File: src/rtl/muldiv_unit.sv
// muldiv_unit: iterative integer multiply / divide unit.
// One shift-add (multiply) or restoring shift-subtract (divide) step per cycle
// on operand magnitudes, followed by a single sign-fix cycle.
//
// state | meaning
// ------+------------------------------------------------------------
// IDLE  | waiting for start; done pulse (if any) is visible here
// CALC  | WIDTH iteration steps, counter counts down to terminal 0
// FIX   | apply sign correction / divide-by-zero result, write hi/lo
// DONE  | raise done and drop busy for the following cycle
module muldiv_unit #(
    parameter int WIDTH = 32,
    parameter int CNT_W = $clog2(WIDTH) + 1
) (
    input  logic             clk,
    input  logic             rst,
    input  logic             start,
    input  logic [1:0]       op,
    input  logic [WIDTH-1:0] a,
    input  logic [WIDTH-1:0] b,
    input  logic             flush,
    output logic             busy,
    output logic             done,
    output logic [WIDTH-1:0] hi,
    output logic [WIDTH-1:0] lo,
    output logic             div_by_zero
);

    typedef enum logic [1:0] {
        S_IDLE = 2'd0,
        S_CALC = 2'd1,
        S_FIX  = 2'd2,
        S_DONE = 2'd3
    } state_t;

    state_t             r_state;
    logic [CNT_W-1:0]   r_cnt;
    logic               r_div;
    logic               r_neg_q;
    logic               r_neg_r;
    logic               r_b_zero;
    logic [WIDTH-1:0]   r_a_raw;
    logic [WIDTH-1:0]   r_mcand;
    logic [WIDTH-1:0]   r_acc;
    logic [WIDTH-1:0]   r_mq;
    logic               r_busy;
    logic               r_done;
    logic [WIDTH-1:0]   r_hi;
    logic [WIDTH-1:0]   r_lo;
    logic               r_dbz;

    logic               w_a_neg;
    logic               w_b_neg;
    logic [WIDTH-1:0]   w_a_mag;
    logic [WIDTH-1:0]   w_b_mag;
    logic [WIDTH:0]     w_mul_sum;
    logic [WIDTH:0]     w_div_shift;
    logic               w_div_ge;
    logic [WIDTH-1:0]   w_div_sub;
    logic [2*WIDTH-1:0] w_prod;
    logic [2*WIDTH-1:0] w_prod_neg;
    logic [WIDTH-1:0]   w_quo_fix;
    logic [WIDTH-1:0]   w_rem_fix;

    // Operand magnitudes at accept and one iteration step of each datapath.
    // The most-negative value negates to itself, which read as unsigned is
    // exactly its magnitude, so no extra bit is needed.
    always_comb begin
        w_a_neg     = op[0] & a[WIDTH-1];
        w_b_neg     = op[0] & b[WIDTH-1];
        w_a_mag     = w_a_neg ? -a : a;
        w_b_mag     = w_b_neg ? -b : b;
        w_mul_sum   = {1'b0, r_acc} + (r_mq[0] ? {1'b0, r_mcand} : '0);
        w_div_shift = {r_acc, r_mq[WIDTH-1]};
        w_div_ge    = (w_div_shift >= {1'b0, r_mcand});
        w_div_sub   = w_div_shift[WIDTH-1:0] - r_mcand;
        w_prod      = {r_acc, r_mq};
        w_prod_neg  = -w_prod;
        w_quo_fix   = r_neg_q ? -r_mq : r_mq;
        w_rem_fix   = r_neg_r ? -r_acc : r_acc;
    end

    // Control FSM, iteration datapath and registered result outputs.
    always_ff @(posedge clk) begin
        if (!rst) begin
            r_state  <= S_IDLE;
            r_cnt    <= '0;
            r_div    <= 1'b0;
            r_neg_q  <= 1'b0;
            r_neg_r  <= 1'b0;
            r_b_zero <= 1'b0;
            r_a_raw  <= '0;
            r_mcand  <= '0;
            r_acc    <= '0;
            r_mq     <= '0;
            r_busy   <= 1'b0;
            r_done   <= 1'b0;
            r_hi     <= '0;
            r_lo     <= '0;
            r_dbz    <= 1'b0;
        end else if (flush) begin
            r_state <= S_IDLE;
            r_cnt   <= '0;
            r_busy  <= 1'b0;
            r_done  <= 1'b0;
        end else begin
            r_done <= 1'b0;
            case (r_state)
                S_IDLE: begin
                    if (start) begin
                        r_state  <= S_CALC;
                        r_cnt    <= CNT_W'(WIDTH);
                        r_busy   <= 1'b1;
                        r_div    <= op[1];
                        r_neg_q  <= w_a_neg ^ w_b_neg;
                        r_neg_r  <= w_a_neg;
                        r_b_zero <= (b == '0);
                        r_a_raw  <= a;
                        r_acc    <= '0;
                        if (op[1]) begin
                            r_mq    <= w_a_mag;
                            r_mcand <= w_b_mag;
                        end else begin
                            r_mq    <= w_b_mag;
                            r_mcand <= w_a_mag;
                        end
                    end
                end
                S_CALC: begin
                    if (r_div) begin
                        r_acc <= w_div_ge ? w_div_sub : w_div_shift[WIDTH-1:0];
                        r_mq  <= {r_mq[WIDTH-2:0], w_div_ge};
                    end else begin
                        r_acc <= w_mul_sum[WIDTH:1];
                        r_mq  <= {w_mul_sum[0], r_mq[WIDTH-1:1]};
                    end
                    r_cnt <= r_cnt - CNT_W'(1);
                    if (r_cnt == CNT_W'(1)) begin
                        r_state <= S_FIX;
                    end
                end
                S_FIX: begin
                    if (r_div) begin
                        if (r_b_zero) begin
                            r_hi  <= r_a_raw;
                            r_lo  <= '1;
                            r_dbz <= 1'b1;
                        end else begin
                            r_hi  <= w_rem_fix;
                            r_lo  <= w_quo_fix;
                            r_dbz <= 1'b0;
                        end
                    end else begin
                        {r_hi, r_lo} <= r_neg_q ? w_prod_neg : w_prod;
                        r_dbz        <= 1'b0;
                    end
                    r_state <= S_DONE;
                end
                S_DONE: begin
                    r_done  <= 1'b1;
                    r_busy  <= 1'b0;
                    r_state <= S_IDLE;
                end
                default: begin
                    r_state <= S_IDLE;
                end
            endcase
        end
    end

    assign busy        = r_busy;
    assign done        = r_done;
    assign hi          = r_hi;
    assign lo          = r_lo;
    assign div_by_zero = r_dbz;

endmodule

File: config.mk
export PLATFORM = ihp-sg13g2
export DESIGN_NAME = muldiv_unit
export DESIGN_NICKNAME = d
export VERILOG_FILES = /design/src/rtl/muldiv_unit.sv
export SDC_FILE = /design/constraint.sdc
export NUM_CORES = 1
export LEC_CHECK = 0
export ABC_CLOCK_PERIOD_IN_PS = 2800
export BUFFER_PORTS_ARGS = -buffer_cell sg13g2_buf_2
export CORE_MARGIN = 18
export CORE_UTILIZATION = 25
export CTS_CLUSTER_DIAMETER = 80
export CTS_CLUSTER_SIZE = 5
export DETAILED_ROUTE_END_ITERATION = 7
export PLACE_DENSITY = 0.42
export RECOVER_POWER = 50
export SLEW_MARGIN = 20
export SYNTH_ARGS = -nofsm -noshare
export SYNTH_HDL_FRONTEND = slang
export SYNTH_SLANG_ARGS = --single-unit
File: constraint.sdc
create_clock -name clk -period 2.8 [get_ports clk]
set_input_delay 0 -clock clk [delete_from_list [all_inputs] [get_ports clk]]
set_output_delay 0 -clock clk [all_outputs]
set_load 0.005 [all_outputs]
# --- After elaboration in Yosys (flattened, before gate mapping) ---
# Index checks and enable logic that the tools add are counted.
word_totals:
  regBits: 207
  elab_cells: 75
op_classes:
  add_sub_neg: 8
  order_cmp: 1
  n_eq_ne: 6
  muxes: 29
  n_bitwise: 5
  n_reduce_logical: 11
op_table:
  columns: ["operator", "count"]
  rows:
  - ["two-way mux 32 bit", 16]
  - ["negator 32 bit", 4]
  - ["one-hot mux 32 bit (2 select lines)", 2]
  - ["two-way mux 64 bit", 1]
  - ["negator 64 bit", 1]
  - ["adder 32 x 32 -> 33 bit", 1]
  - [">= comparator 33 x 32 -> 1 bit", 1]
  - ["logical NOT 32 bit", 1]
  - ["subtractor 32 bit", 1]
  - ["one-hot mux 6 bit (2 select lines)", 1]
  - ["one-hot mux 2 bit (4 select lines)", 1]
  - ["AND reduction 2 bit", 4]
  - ["== test 6 x 1 -> 1 bit (second input constant)", 1]
  - ["two-way mux 6 bit", 1]
  - ["AND reduction 3 bit", 2]
  - ["subtractor 6 x 1 -> 6 bit (second input constant)", 1]
  - ["== test 2 bit (second input constant)", 2]
  - ["two-way mux 1 bit", 4]
  - ["two-way mux 2 bit", 2]
  - ["inequality test 2 bit (second input constant)", 2]
  - ["nonzero test 2 bit", 2]
  - ["bitwise AND 1 bit", 2]
  - ["== test 2 x 1 -> 1 bit (second input constant)", 1]
  - ["logical NOT 2 bit", 1]
  - ["other kinds (4)", 5]

# --- Depth between registers and ports, before layout ---
# Gate-level depths: netlist (run 1).
depth:
  word_depth: 5
  mapped_depth: 17
  depth_no_buf: 11

# --- Worst setup path before layout (run 1) ---
# Ideal clock, no wire load.
synth_timing:
  path_kind: "reg-to-reg"
  start: "register r_mq[1]"
  end: "register r_hi[24], in the netlist hi[24]"
  setup_ps: 117
  arrival_ps: 1957
  t_required_ps: 2683
  setup_slack_ps: 726
  path_stages_with_launch: 17
  n_path_buf: 5
  synth_period_minus_slack_ps: 2074
  cell_sequence: "dfrbpq_1 buf_8 nor4_2 nand4_1 nor4_2 nand3_1 buf_4 nand3b_1 buf_4 nand2b_1 buf_4 or3_1 buf_4 nor4_2 nor3_1 nor4_2 a21o_1"
synth_between:
  elab_chain_len: 3
synth_rtl:
  columns: ["element", "line_no", "text"]
  rows:
  - ["from (decl)", "45", "logic [WIDTH-1:0] r_mq;"]
  - ["from (signal assigned)", "121", "r_mq <= w_a_mag;"]
  - ["from (signal assigned)", "124", "r_mq <= w_b_mag;"]
  - ["from (signal assigned)", "132", "r_mq <= {r_mq[WIDTH-2:0], w_div_ge};"]
  - ["negator 64 bit", "78", "w_prod_neg = -w_prod;"]
  - ["two-way mux 64 bit", "154", "{r_hi, r_lo} <= r_neg_q ? w_prod_neg : w_prod;"]
  - ["two-way mux 32 bit", "143", "if (r_div) begin"]
  - ["to (signal assigned)", "145", "r_hi <= r_a_raw;"]
  - ["to (signal assigned)", "149", "r_hi <= w_rem_fix;"]
  - ["to (signal assigned)", "154", null]
  - ["to (decl)", "48", "logic [WIDTH-1:0] r_hi;"]
# No other way between the ends.
# A chain may end at the register's enable or synchronous reset.

# --- Worst setup path in the final report (run 1) ---
layout_timing:
  start: "register r_mcand[2]"
  end: "register r_acc[18]"
layout_between:
  elab_chain_len: 4
layout_rtl:
  columns: ["element", "line_no", "text"]
  rows:
  - ["from (decl)", "43", "logic [WIDTH-1:0] r_mcand;"]
  - ["from (signal assigned)", "122", "r_mcand <= w_b_mag;"]
  - ["from (signal assigned)", "125", "r_mcand <= w_a_mag;"]
  - ["two-way mux 32 bit, or another cell as far along", "73", "w_mul_sum = {1'b0, r_acc} + (r_mq[0] ? {1'b0, r_mcand} : '0);"]
  - ["adder 32 x 32 -> 33 bit or two-way mux 32 bit (tied branches)", "73, 131", null]
  - ["two-way mux 32 bit (*)", "130", "if (r_div) begin"]
  - ["one-hot mux 32 bit (2 select lines) (*)", "108", "case (r_state)"]
  - ["to (signal assigned)", "131", "r_acc <= w_div_ge ? w_div_sub : w_div_shift[WIDTH-1:0];"]
  - ["to (signal assigned)", "134", "r_acc <= w_mul_sum[WIDTH:1];"]
  - ["to (decl)", "44", "logic [WIDTH-1:0] r_acc;"]
# Mark *: on every way between the ends. The rest lies on a longest branch, timed or not.

==> flow_metrics.env, run 1 <==
export IMPL_hold_viol_final=0
export IMPL_intPower_mw=7.63
export IMPL_drc_errors=0
export IMPL_cts_made_buffers=55
export IMPL_grt_pass1_vias=20500
export IMPL_instances_no_fill=3167
export IMPL_crit_type="reg -> reg"
export IMPL_synth_xor_area_share_pct=9.31
export IMPL_finalSetupViolations=0
export IMPL_htree_levels=3
export IMPL_slew_headroom_pct=75.7
export IMPL_required_ps=2950
export IMPL_dp_cells=3056
export IMPL_wl_per_cell_um=35.6
export IMPL_rsz0062_at_grt="true"
export IMPL_firstDrtPassIters=5
export IMPL_path_cells="nand2b_1 > a221oi_1 > a221oi_1 > o21ai_1 > buf_1 > o21ai_1 > a22oi_1 > o21ai_1 > a21oi_1 > xnor2_1 > or4_1 > nand4_1"
export IMPL_grt_pass1_wl_um=162000
export IMPL_synth_comb_area_leader="simple AND/OR/NAND/NOR gates"
export IMPL_max_freq_mhz=382
export IMPL_crit_path_frequent_cell="o21ai_1"
export IMPL_ir_drop_uv=12900
export IMPL_fin_worst_skew_ps=15.3
export IMPL_ys_warn_count=1
export IMPL_grt_max_degree=9
export IMPL_finalCriticalPeriod_ps=2620
export IMPL_die_area_sq_um=166000
export IMPL_drv_cap=0
export IMPL_power_frac_seq_pct=42.9
export IMPL_drv_fanout=0
export IMPL_synthesis_area_sq_um=34500
export IMPL_cts_sinks=207
export IMPL_tightest_slew_ps=610
export IMPL_nWellTaps=0
export IMPL_synthSimpleGateAreaFrac_pct=28.1
export IMPL_combPwrFrac_pct=12.4
export IMPL_leakagePower_nw=6140
export IMPL_layout_setup_ws_ps=183
export IMPL_power_density_nw_per_um2=246
export IMPL_finalCritPeriodShare_pct=93.5
export IMPL_drt_iter0_markers=1129
export IMPL_wl_um=113000
export IMPL_clk_path_buf_depth=3
export IMPL_drive_gt1_share_pct=5.12
export IMPL_yosysSeqAreaShare_pct=29.4
export IMPL_antenna_cells=0
export IMPL_ys_ff_latch=207
export IMPL_p_clk_share_pct=44.7
export IMPL_muxShareOfSynthArea_pct=2.32
export IMPL_antenna_found_initial=0
export IMPL_grt_overflow=0
export IMPL_grtUsageTotal_pct=8.66
export IMPL_synthCells=2783
export IMPL_cp_buffers_inverters=1
export IMPL_status="finished, final reports clean"
export IMPL_synth_compound_gate_area_share_pct=20.9
export IMPL_p_sw_share_pct=21.7
export IMPL_core_sq_um=136000
export IMPL_gp_congestion=0.545
export IMPL_areaGrowthSynthToFinish_pct=15.3
export IMPL_cts_tree="done"
export IMPL_clk_pin_slew_ps=20
export IMPL_dp_slack_ps=96.9
export IMPL_worstHoldPathType="in -> reg"
export IMPL_cp_slowest_stage_delay_ps=270
export IMPL_die_h_um=407
export IMPL_hpwl_um=93700
export IMPL_tns_ps=0
export IMPL_cts_root_buf="buf_16"
export IMPL_crit_slowest_cell="o21ai_1"
export IMPL_synth_distinct_cells=35
export IMPL_antenna_left=0
export IMPL_worstPathArrival_ps=2770
export IMPL_nNetsFinal=3226
export IMPL_port_buffers=136
export IMPL_vias=20200
export IMPL_start_util_pct=25.4
export IMPL_p_switching_mw=2.12
export IMPL_std_cell_rows=97
export IMPL_critPathCaptureType="flip-flop"
export IMPL_viasPerCell=6.39
export IMPL_crit_family="compound AO/OA/AOI/OAI gates"
export IMPL_power_total_mw=9.76
export IMPL_crit_fanout=8
export IMPL_post_synth_cell_area_avg_sq_um=12.4
export IMPL_die_w_um=407
export IMPL_slew_viol_final=0
export IMPL_insertion_delay_ps=290
export IMPL_io_pins=137
export IMPL_crit_path_start_kind="flip-flop"
## tightest hold or removal path, stage by stage
cell and delay [ps]:
buf_2 120, nand2_1 110, a21oi_1 70
## power groups by stage
stage / clock network [mW] / registers, mW / logic [mW]
2_1_floorplan: 0 / 4.16 / 0.848
3_3_place_gp: 0 / 4.22 / 1.16
3_5_place_dp: 0 / 4.22 / 1.16
4_1_cts: 4.40 / 4.19 / 1.19
5_1_grt: 4.54 / 4.20 / 1.33
6_report: 4.36 / 4.19 / 1.21
## per-stage QoR
stage / instance area [sq um] / hold slack [ps] / utilization (%)
CTS: 39800 / 13.3 / 29.3
finish: 39700 / 63.7 / 29.2
floorplan: 35900 / 106 / -
global placement: 36400 / 227 / 26.8
global route: 39700 / 24.5 / 29.2
detailed placement: 36400 / 226 / 26.8
## flip-flops by register name (all words and copies together) (netlist names)
name and flops:
r_state 2, busy 1, r_mq 32, hi 32
r_neg_q 1, r_mcand 32, r_acc 32, r_a_raw 32
div_by_zero 1, r_b_zero 1, r_div 1, lo 32
r_cnt 6, done 1, r_neg_r 1
## metal layers
metal	GRT usage [%]	up-vias	wire length (um)	share of wire, %
Metal1	-	10100	-	-
Metal2	20.0	9537	55700	49
Metal3	14.9	585	53000	47
Metal4	0.249	10	3990	3.5
Metal5	0	-	115	0.10
## cell usage after synthesis (all sizes together)
| master | n | area share, % |
|---|---|---|
| nor2 | 240 | 5.1 |
| and2 | 57 | 1.5 |
| nor2b | 50 | 1.3 |
| dfrbpq | 207 | 29 |
| tiehi | 1 | 0.021 |
| o21ai | 299 | 7.9 |
| a21oi | 302 | 8.0 |
| buf | 377 | 8.7 |
| nand4 | 22 | 0.70 |
| nor3 | 79 | 2.1 |
| a221oi | 52 | 2.2 |
| a22oi | 54 | 1.7 |
| nor4 | 47 | 1.9 |
| xor2 | 84 | 3.5 |
| xnor2 | 137 | 5.8 |
| and3 | 18 | 0.66 |
| nand2b | 73 | 1.9 |
| nand3b | 14 | 0.52 |
| or2 | 40 | 1.1 |
| inv | 76 | 1.2 |
| nand3 | 101 | 2.7 |
| a21o | 33 | 1.2 |
| and4 | 6 | 0.25 |
| nand2 | 333 | 7.0 |
| or3 | 23 | 0.85 |
| or4 | 14 | 0.59 |
| mux2 | 44 | 2.3 |
## final timing paths
kind              depth (start not counted)                        to                     from  slack (ps)
hold / removal                            3  r_a_raw[31]$_SDFFE_PN0P_                    a[31]          60
hold reg to reg                           2        hi[2]$_SDFFE_PN0P_       hi[2]$_SDFFE_PN0P_         280
setup reg to reg                         12    r_acc[18]$_SDFFE_PN0P_  r_mcand[2]$_SDFFE_PN0P_         180
setup / recovery                         12    r_acc[18]$_SDFFE_PN0P_  r_mcand[2]$_SDFFE_PN0P_         180
## placed cells by master, fill, tap and decap left out, types with 36 or more instances in the layout
cell type	synthesis	routed
buf_16	0	57
nand2_1	332	332
and2_1	57	57
nand2b_1	73	72
dlygate4sd3_1	0	36
a221oi_1	52	52
a21oi_1	302	302
xor2_1	84	84
dfrbpq_1	207	207
inv_1	75	79
o21ai_1	299	299
tiehi	1	207
nor3_1	77	77
buf_1	307	372
a22oi_1	54	54
nor2_1	239	239
or2_1	40	40
nor2b_1	50	50
xnor2_1	137	137
nand3_1	101	101
mux2_1	44	44
buf_2	52	78
## logic make-up after synthesis
group | count (synthesis)
simple gates | 1117
compound gates | 740
buf+inv | 453
xor+xnor | 221
flops | 207
mux | 44
other cells | 1
## layout make-up
type | instances | area (sq um)
Fill cell | 9426 | 96100
Multi-Input combinational cell | 2122 | 20900
Sequential cell | 207 | 10100
Timing Repair Buffer | 487 | 4010
Clock buffer | 62 | 2700
Tie cell | 207 | 1500
Inverter | 76 | 415
Clock inverter | 6 | 36.3
## what timing repair did
action | CTS | global route
setup buffers | 0 | 7
hold endpoints to repair | 34 | 0
resized for setup | 0 | 2
endpoints found under the setup margin | 0 | 34
hold buffers | 36 | 0
Note: power is estimated with default switching activity, not from simulation.
==> run 2: changes to the inputs <==
ABC_CLOCK_PERIOD_IN_PS = 2930   (was 2800)
clock period = 2.93 ns   (was 2.8 ns; I/O delays follow)
==> run 2 against run 1 <==
Global-route usage is 0.052 points lower. First-iteration DRC count rose by 12%. Setup slack improved by 120 ps. Clock skew is 0.78 ps lower. Cell count shrank 0.38%. Die area is the same. Fmax fell by 0.27%. Non-clock buffer count fell by 16. Sequential cell count did not move. Hold slack better by 5.8 ps. Critical path type unchanged. Highest routed layer unchanged.
==> flow_metrics.env, run 2 (synthesized netlist as in run 1, its figures left out) <==
export IMPL_status="finished, final reports clean"
export IMPL_reg2reg_depth=14
export IMPL_r2r_setup_slack_ps=310
export IMPL_clk_pin_slew_ps=20
export IMPL_std_cell_rows=97
export IMPL_wl_per_cell_um=35.6
export IMPL_timing_rr_end="r_acc[23]$_SDFFE_PN0P_"
export IMPL_crit_family="compound AO/OA/AOI/OAI gates"
export IMPL_crit_type="reg -> reg"
export IMPL_core_sq_um=136000
export IMPL_dp_cells=3043
export IMPL_die_h_um=407
export IMPL_combPwrFrac_pct=12.2
export IMPL_htree_levels=3
export IMPL_crit_path_start_kind="flip-flop"
export IMPL_areaGrowthSynthToFinish_pct=15.0
export IMPL_finalSetupViolations=0
export IMPL_leakagePower_nw=6150
export IMPL_antenna_left=0
export IMPL_layout_common_cells="358 x buf_1, 332 x nand2_1, 302 x a21oi_1"
export IMPL_slew_headroom_pct=72.9
export IMPL_grt_pass1_wl_um=161000
export IMPL_p_switching_mw=2.03
export IMPL_fillers=9435
export IMPL_power_frac_seq_pct=42.8
export IMPL_grtUsageTotal_pct=8.61
export IMPL_max_freq_mhz=381
export IMPL_r2r_start="r_mq[0]$_SDFFE_PN0P_"
export IMPL_cts_tree="done"
export IMPL_cts_sinks=207
export IMPL_power_density_nw_per_um2=237
export IMPL_insertion_delay_ps=290
export IMPL_holdWs_ps=69.5
export IMPL_p_sw_share_pct=21.6
export IMPL_drt_iter0_markers=1259
export IMPL_path_cells="buf_1 > buf_2 > buf_1 > nand2_1 > xnor2_1 > nor3_1 > a221oi_1 > o21ai_1 > a221oi_1 > o21ai_1 > a21oi_1 > mux2_1 > or4_1 > nand4_1"
export IMPL_instances_no_fill=3155
export IMPL_start_util_pct=25.4
export IMPL_cp_buffers_inverters=3
export IMPL_wl_um=112000
export IMPL_die_w_um=407
export IMPL_mostFrequentLayoutCell="buf_1"
export IMPL_hpwl_um=92900
export IMPL_cts_made_buffers=57
export IMPL_tightest_slew_ps=681
export IMPL_drc_errors=0
export IMPL_drive_gt1_share_pct=5.10
export IMPL_crit_slowest_cell="a221oi_1"
export IMPL_vias=20200
export IMPL_rsz0062_at_grt="false"
export IMPL_finalCriticalPeriod_ps=2620
export IMPL_drv_fanout=0
export IMPL_p_clk_share_pct=45.1
export IMPL_intPower_mw=7.34
export IMPL_port_buffers=136
export IMPL_required_ps=3100
export IMPL_nWellTaps=0
export IMPL_grt_pass1_vias=20000
export IMPL_slew_viol_final=0
export IMPL_cts_root_buf="buf_16"
export IMPL_finalCritPeriodShare_pct=89.6
export IMPL_nNetsFinal=3212
export IMPL_hold_viol_final=0
export IMPL_hold_path_end="r_a_raw[31]$_SDFFE_PN0P_"
export IMPL_cp_slowest_stage_delay_ps=310
export IMPL_drv_cap=0
export IMPL_ir_drop_uv=5770
export IMPL_grt_overflow=0
export IMPL_viasPerCell=6.41
export IMPL_crit_fanout=8
export IMPL_grt_max_degree=9
export IMPL_fin_worst_skew_ps=14.5
export IMPL_hp_start="a[31]"
export IMPL_die_area_sq_um=166000
export IMPL_critPathCaptureType="flip-flop"
export IMPL_gp_congestion=0.542
export IMPL_worstPathArrival_ps=2790
export IMPL_antenna_cells=0
export IMPL_antenna_found_initial=2
export IMPL_whs_path_depth=3
export IMPL_worstHoldPathType="in -> reg"
export IMPL_tns_ps=0
export IMPL_firstDrtPassIters=5
export IMPL_critical_path_startpoint="r_mq[0]$_SDFFE_PN0P_"
export IMPL_clk_path_buf_depth=3
export IMPL_io_pins=137
## run 2: changes by cell type in the layout (fill, tap and decap cells not counted), sizes merged
cell / before / now
buf: 513 / 499
inv: 82 / 84
## run 2: final cells by class
cell class | instances | area [sq um] | share of cell area, %
sequential | 207 | 10100 | 25.6
clock buffer | 64 | 2750 | 6.94
tie | 207 | 1500 | 3.79
timing repair buffer | 471 | 3890 | 9.81
clock inverter | 8 | 50.8 | 0.128
multi-input combinational | 2122 | 20900 | 52.7
inverter | 76 | 415 | 1.05
## run 2: worst max-delay path by stage
stage	endpoint	slack (ps)	depth (start not counted)
final	r_acc[23]$_SDFFE_PN0P_	310	14
after detailed placement	r_acc[8]$_SDFFE_PN0P_	70	12
after global routing	r_acc[1]$_SDFFE_PN0P_	40	12
after CTS	r_acc[8]$_SDFFE_PN0P_	60	12
after floorplan	hi[24]$_SDFFE_PN0P_	860	16
after global placement	r_acc[8]$_SDFFE_PN0P_	150	12
## run 2: worst register-to-register path, delay by kind of cell, from the launching register on
family	cells	stage delay, ps
AOI/OAI and AO/OA	5	870
xor gates and xnor gates	1	220
buffers and inverters	3	590
DFF	1	180
muxes	1	190
and+or+nand+nor	4	450
## run 2: metrics by stage
stage / utilization (%) / power, mW / setup WS, ps / area (sq um)
2_1_floorplan: - / 4.78 / 856 / 35900
3_3_place_gp: 26.8 / 5.14 / 148 / 36300
3_5_place_dp: 26.8 / 5.14 / 74.1 / 36300
4_1_cts: 29.2 / 9.42 / 57.3 / 39700
5_1_grt: 29.2 / 9.68 / 42.9 / 39600
6_report: 29.2 / 9.38 / 306 / 39600
## run 2: routing by layer
metal   vias up  track usage (%)  routed length, um
Metal1    10100                -                  -
Metal2     9555             20.1              55300
Metal3      561             14.6              52600
Metal4       10            0.209               4070
Metal5        -           0.0123                179
## run 2: what timing repair did
action / CTS / global route
setup buffers: 0 / 4
endpoints found under the setup margin: 0 / 26
hold buffers: 36 / 0
resized for setup: 0 / 2
hold endpoints to repair: 34 / 0
## run 2: power groups by stage
stage          registers [mW]  clock network (mW)  logic (mW)
5_1_grt                  4.02                4.40        1.26
6_report                 4.01                4.22        1.14
4_1_cts                  4.01                4.27        1.13
3_5_place_dp             4.04                   0        1.10
3_3_place_gp             4.04                   0        1.10
2_1_floorplan            3.97                   0       0.810
==> run 3: changes to the inputs <==
--- a/config.mk
+++ b/config.mk
@@ -6,4 +6,5 @@
 export NUM_CORES = 1
 export LEC_CHECK = 0
+export ABC_AREA = 1
 export ABC_CLOCK_PERIOD_IN_PS = 2930
 export BUFFER_PORTS_ARGS = -buffer_cell sg13g2_buf_2
==> constraint.sdc (replaced) <==
create_clock -name clk -period 2.93 [get_ports clk]
set_input_delay 0 -clock clk [delete_from_list [all_inputs] [get_ports clk]]
set_output_delay 0 -clock clk [all_outputs]
set_load 0.02 [all_outputs]
==> run 3 against run 2 <==
The flow now finishes with violations (negative setup slack). Critical endpoint is now r_acc[0]$_SDFFE_PN0P_. Combinational power up 35%. Cell count rose by 13%. Hold slack lost 14 ps. Via count increased by 0.46%. Area after synthesis decreased by 9.0%. Critical path depth grew 34. Non-clock buffer count grew 522. Clock skew is 5.6 ps higher.
==> flow_metrics.env, run 3 <==
export IMPL_register_area_sq_um=10100
export IMPL_drive_gt1_share_pct=11.6
export IMPL_die_area_sq_um=152000
export IMPL_reg2reg_depth=48
export IMPL_power_density_nw_per_um2=231
export IMPL_grt_pass1_wl_um=154000
export IMPL_tightest_slew_ps=418
export IMPL_worstPathArrival_ps=3890
export IMPL_synthesis_area_sq_um=31300
export IMPL_crit_path_start_kind="flip-flop"
export IMPL_yosys_top_cells_area="dfrbpq_1 32%, a21oi_1 12%, o21ai_1 8.5%, nand2_1 6.8%, nor2_1 5.8%"
export IMPL_yosys_top_cells_count="399 x a21oi_1, 294 x nand2_1, 293 x o21ai_1"
export IMPL_dp_slack_ps=-469
export IMPL_ys_flop_type="dfrbpq_1"
export IMPL_synthCells=2507
export IMPL_wl_metal2_um=50500
export IMPL_core_sq_um=124000
export IMPL_cts_root_buf="buf_16"
export IMPL_insertion_delay_ps=300
export IMPL_clk_path_buf_depth=3
export IMPL_wl_um=104000
export IMPL_ys_ff_latch=207
export IMPL_yosysTopAreaCellShare_pct=32.4
export IMPL_firstDrtPassIters=5
export IMPL_crit_path_frequent_cell="buf_1"
export IMPL_critical_path_startpoint="r_mq[0]$_SDFFE_PN0P_"
export IMPL_synth_most_common_cell="a21oi_1"
export IMPL_synth_largest_area_cell="dfrbpq_1"
export IMPL_drv_cap=0
export IMPL_final_area_sq_um=41900
export IMPL_slew_viol_final=0
export IMPL_slew_headroom_pct=83.3
export IMPL_yosysSeqAreaShare_pct=32.4
export IMPL_finalSetupViolations=71
export IMPL_required_ps=3090
export IMPL_dp_cells=3137
export IMPL_tns_ps=-25180
export IMPL_fin_worst_skew_ps=20.1
export IMPL_r2r_start="r_mq[0]$_SDFFE_PN0P_"
export IMPL_port_buffers=136
export IMPL_antenna_found_initial=0
export IMPL_critPathCaptureType="flip-flop"
export IMPL_ys_warn_count=1
export IMPL_crit_slowest_cell="dfrbpq_2"
export IMPL_leakagePower_nw=5320
export IMPL_violations="negative setup slack"
export IMPL_hpwl_um=83100
export IMPL_io_pins=137
export IMPL_cp_slowest_stage_delay_ps=250
export IMPL_drc_errors=0
export IMPL_r2r_setup_slack_ps=-800
export IMPL_ir_drop_uv=8430
export IMPL_hold_viol_final=0
export IMPL_wl_metal4_um=4380
export IMPL_drt_iter0_markers=1115
export IMPL_wl_per_cell_um=29.2
export IMPL_grt_overflow=0
export IMPL_start_util_pct=25.2
export IMPL_clk_pin_slew_ps=20
export IMPL_layout_setup_ws_ps=-796
export IMPL_finalCritPeriodShare_pct=127
export IMPL_drv_fanout=0
export IMPL_cp_buffers_inverters=41
export IMPL_std_cell_rows=93
export IMPL_antenna_left=0
export IMPL_metal3_length_um=49500
export IMPL_post_synth_cell_area_avg_sq_um=12.5
export IMPL_crit_type="reg -> reg"
export IMPL_cts_made_buffers=54
export IMPL_grt_max_degree=9
export IMPL_die_h_um=390
export IMPL_rsz0062_at_grt="true"
export IMPL_viasPerCell=5.68
export IMPL_synth_distinct_cells=37
export IMPL_cts_tree="done"
export IMPL_crit_fanout=3
export IMPL_nNetsFinal=3636
export IMPL_max_freq_mhz=268
export IMPL_status="complete, but fails checks"
export IMPL_cts_sinks=207
export IMPL_nWellTaps=0
export IMPL_finalCriticalPeriod_ps=3730
export IMPL_antenna_cells=0
export IMPL_die_w_um=390
export IMPL_gp_congestion=0.528
export IMPL_grt_pass1_vias=20600
export IMPL_multi_input_area_sq_um=17500
export IMPL_layout_common_cells="828 x buf_1, 362 x a21oi_1, 293 x o21ai_1"
export IMPL_instances_no_fill=3577
export IMPL_htree_levels=3
export IMPL_grtUsageTotal_pct=8.79
export IMPL_crit_cells=48
export IMPL_whs_path_depth=4
export IMPL_fillers=8537
export IMPL_crit_family="buffers and inverters"
export IMPL_crit_path_end="r_acc[0]$_SDFFE_PN0P_"
export IMPL_vias=20300
export IMPL_mostFrequentLayoutCell="buf_1"
export IMPL_areaGrowthSynthToFinish_pct=33.7
export IMPL_timing_rr_end="r_acc[0]$_SDFFE_PN0P_"
export IMPL_worstHoldPathType="in -> reg"
export IMPL_dpl_cell_area_sq_um=35300
==> run 3: changes by cell type in the layout (fill, tap and decap cells not counted), moves of 39 or more <==
| cell | before | now |
|---|---|---|
| a21oi_1 | 302 | 362 |
| a21oi_2 | 0 | 48 |
| and2_1 | 57 | 3 |
| buf_1 | 358 | 828 |
| inv_1 | 79 | 224 |
| mux2_1 | 44 | 0 |
| nand2_1 | 332 | 265 |
| nand2_2 | 1 | 63 |
| nor2_2 | 1 | 44 |
| or2_1 | 40 | 1 |
| xor2_1 | 84 | 30 |
==> run 3: tightest hold or removal path, stage by stage <==
cell     delay, ps
buf_2           70
xnor2_1        110
nand2_1         60
a21oi_1         60
==> run 3: metal layers <==
layer | vias up | global-route usage (%)
Metal5 | - | 0
Metal2 | 9339 | 20.1
Metal1 | 10400 | -
Metal3 | 527 | 15.1
Metal4 | 2 | 0.433
==> run 3: cells by family (layout without fill, tap and decap cells) <==
family / count (synthesis) / in the layout / synth area share (%)
AND/OR/NAND/NOR: 905 / 905 / 24.0
AO/OA/AOI/OAI: 783 / 783 / 23.9
buffers and inverters: 467 / 1331 / 13.1
flip-flops: 207 / 207 / 32.4
XOR/XNOR: 144 / 144 / 6.67
other: 1 / 207 / 0.0232
==> run 3: worst min-delay path by stage <==
| stage | start | slack, ps | end |
|---|---|---|---|
| 6_report | b[23] | 60 | r_mcand[23]$_SDFFE_PN0P_ |
| 5_1_grt | a[1] | 10 | r_a_raw[1]$_SDFFE_PN0P_ |
| 4_1_cts | b[30] | 1 | r_b_zero$_SDFFE_PN0P_ |
| 3_5_place_dp | a[18] | 210 | r_a_raw[18]$_SDFFE_PN0P_ |
| 3_3_place_gp | a[18] | 210 | r_a_raw[18]$_SDFFE_PN0P_ |
| 2_1_floorplan | a[19] | 100 | r_a_raw[19]$_SDFFE_PN0P_ |
==> run 3: layout make-up <==
class                      instances  share of cell area, %
timing repair buffer             993                   20.1
clock buffer                      58                   6.23
sequential                       207                   24.2
tie                              207                   3.59
multi-input combinational       1832                   41.7
inverter                         271                   4.02
clock inverter                     9                  0.143
==> run 3: power by group <==
group | switching, mW | internal [mW]
logic | 0.904 | 0.638
clock network | 1.21 | 2.86
registers | 0.0717 | 3.98
==> run 3: through the flow <==
stage               hold WS, ps  total power [mW]  util, %
floorplan                  99.5              4.83        -
detailed placement          207              5.31     28.4
finish                     55.4              9.66     33.7
global placement            212              5.31     28.4
CTS                        1.15              9.57     33.0
global route               14.1              10.0     33.7
==> run 3: what timing repair did <==
item                       in CTS  in global routing
setup endpoints to repair      66                 85
hold buffers                   34                  0
resized for setup              50                123
hold endpoints to repair       39                  0
pin swaps                      18                100
setup buffers                 318                111
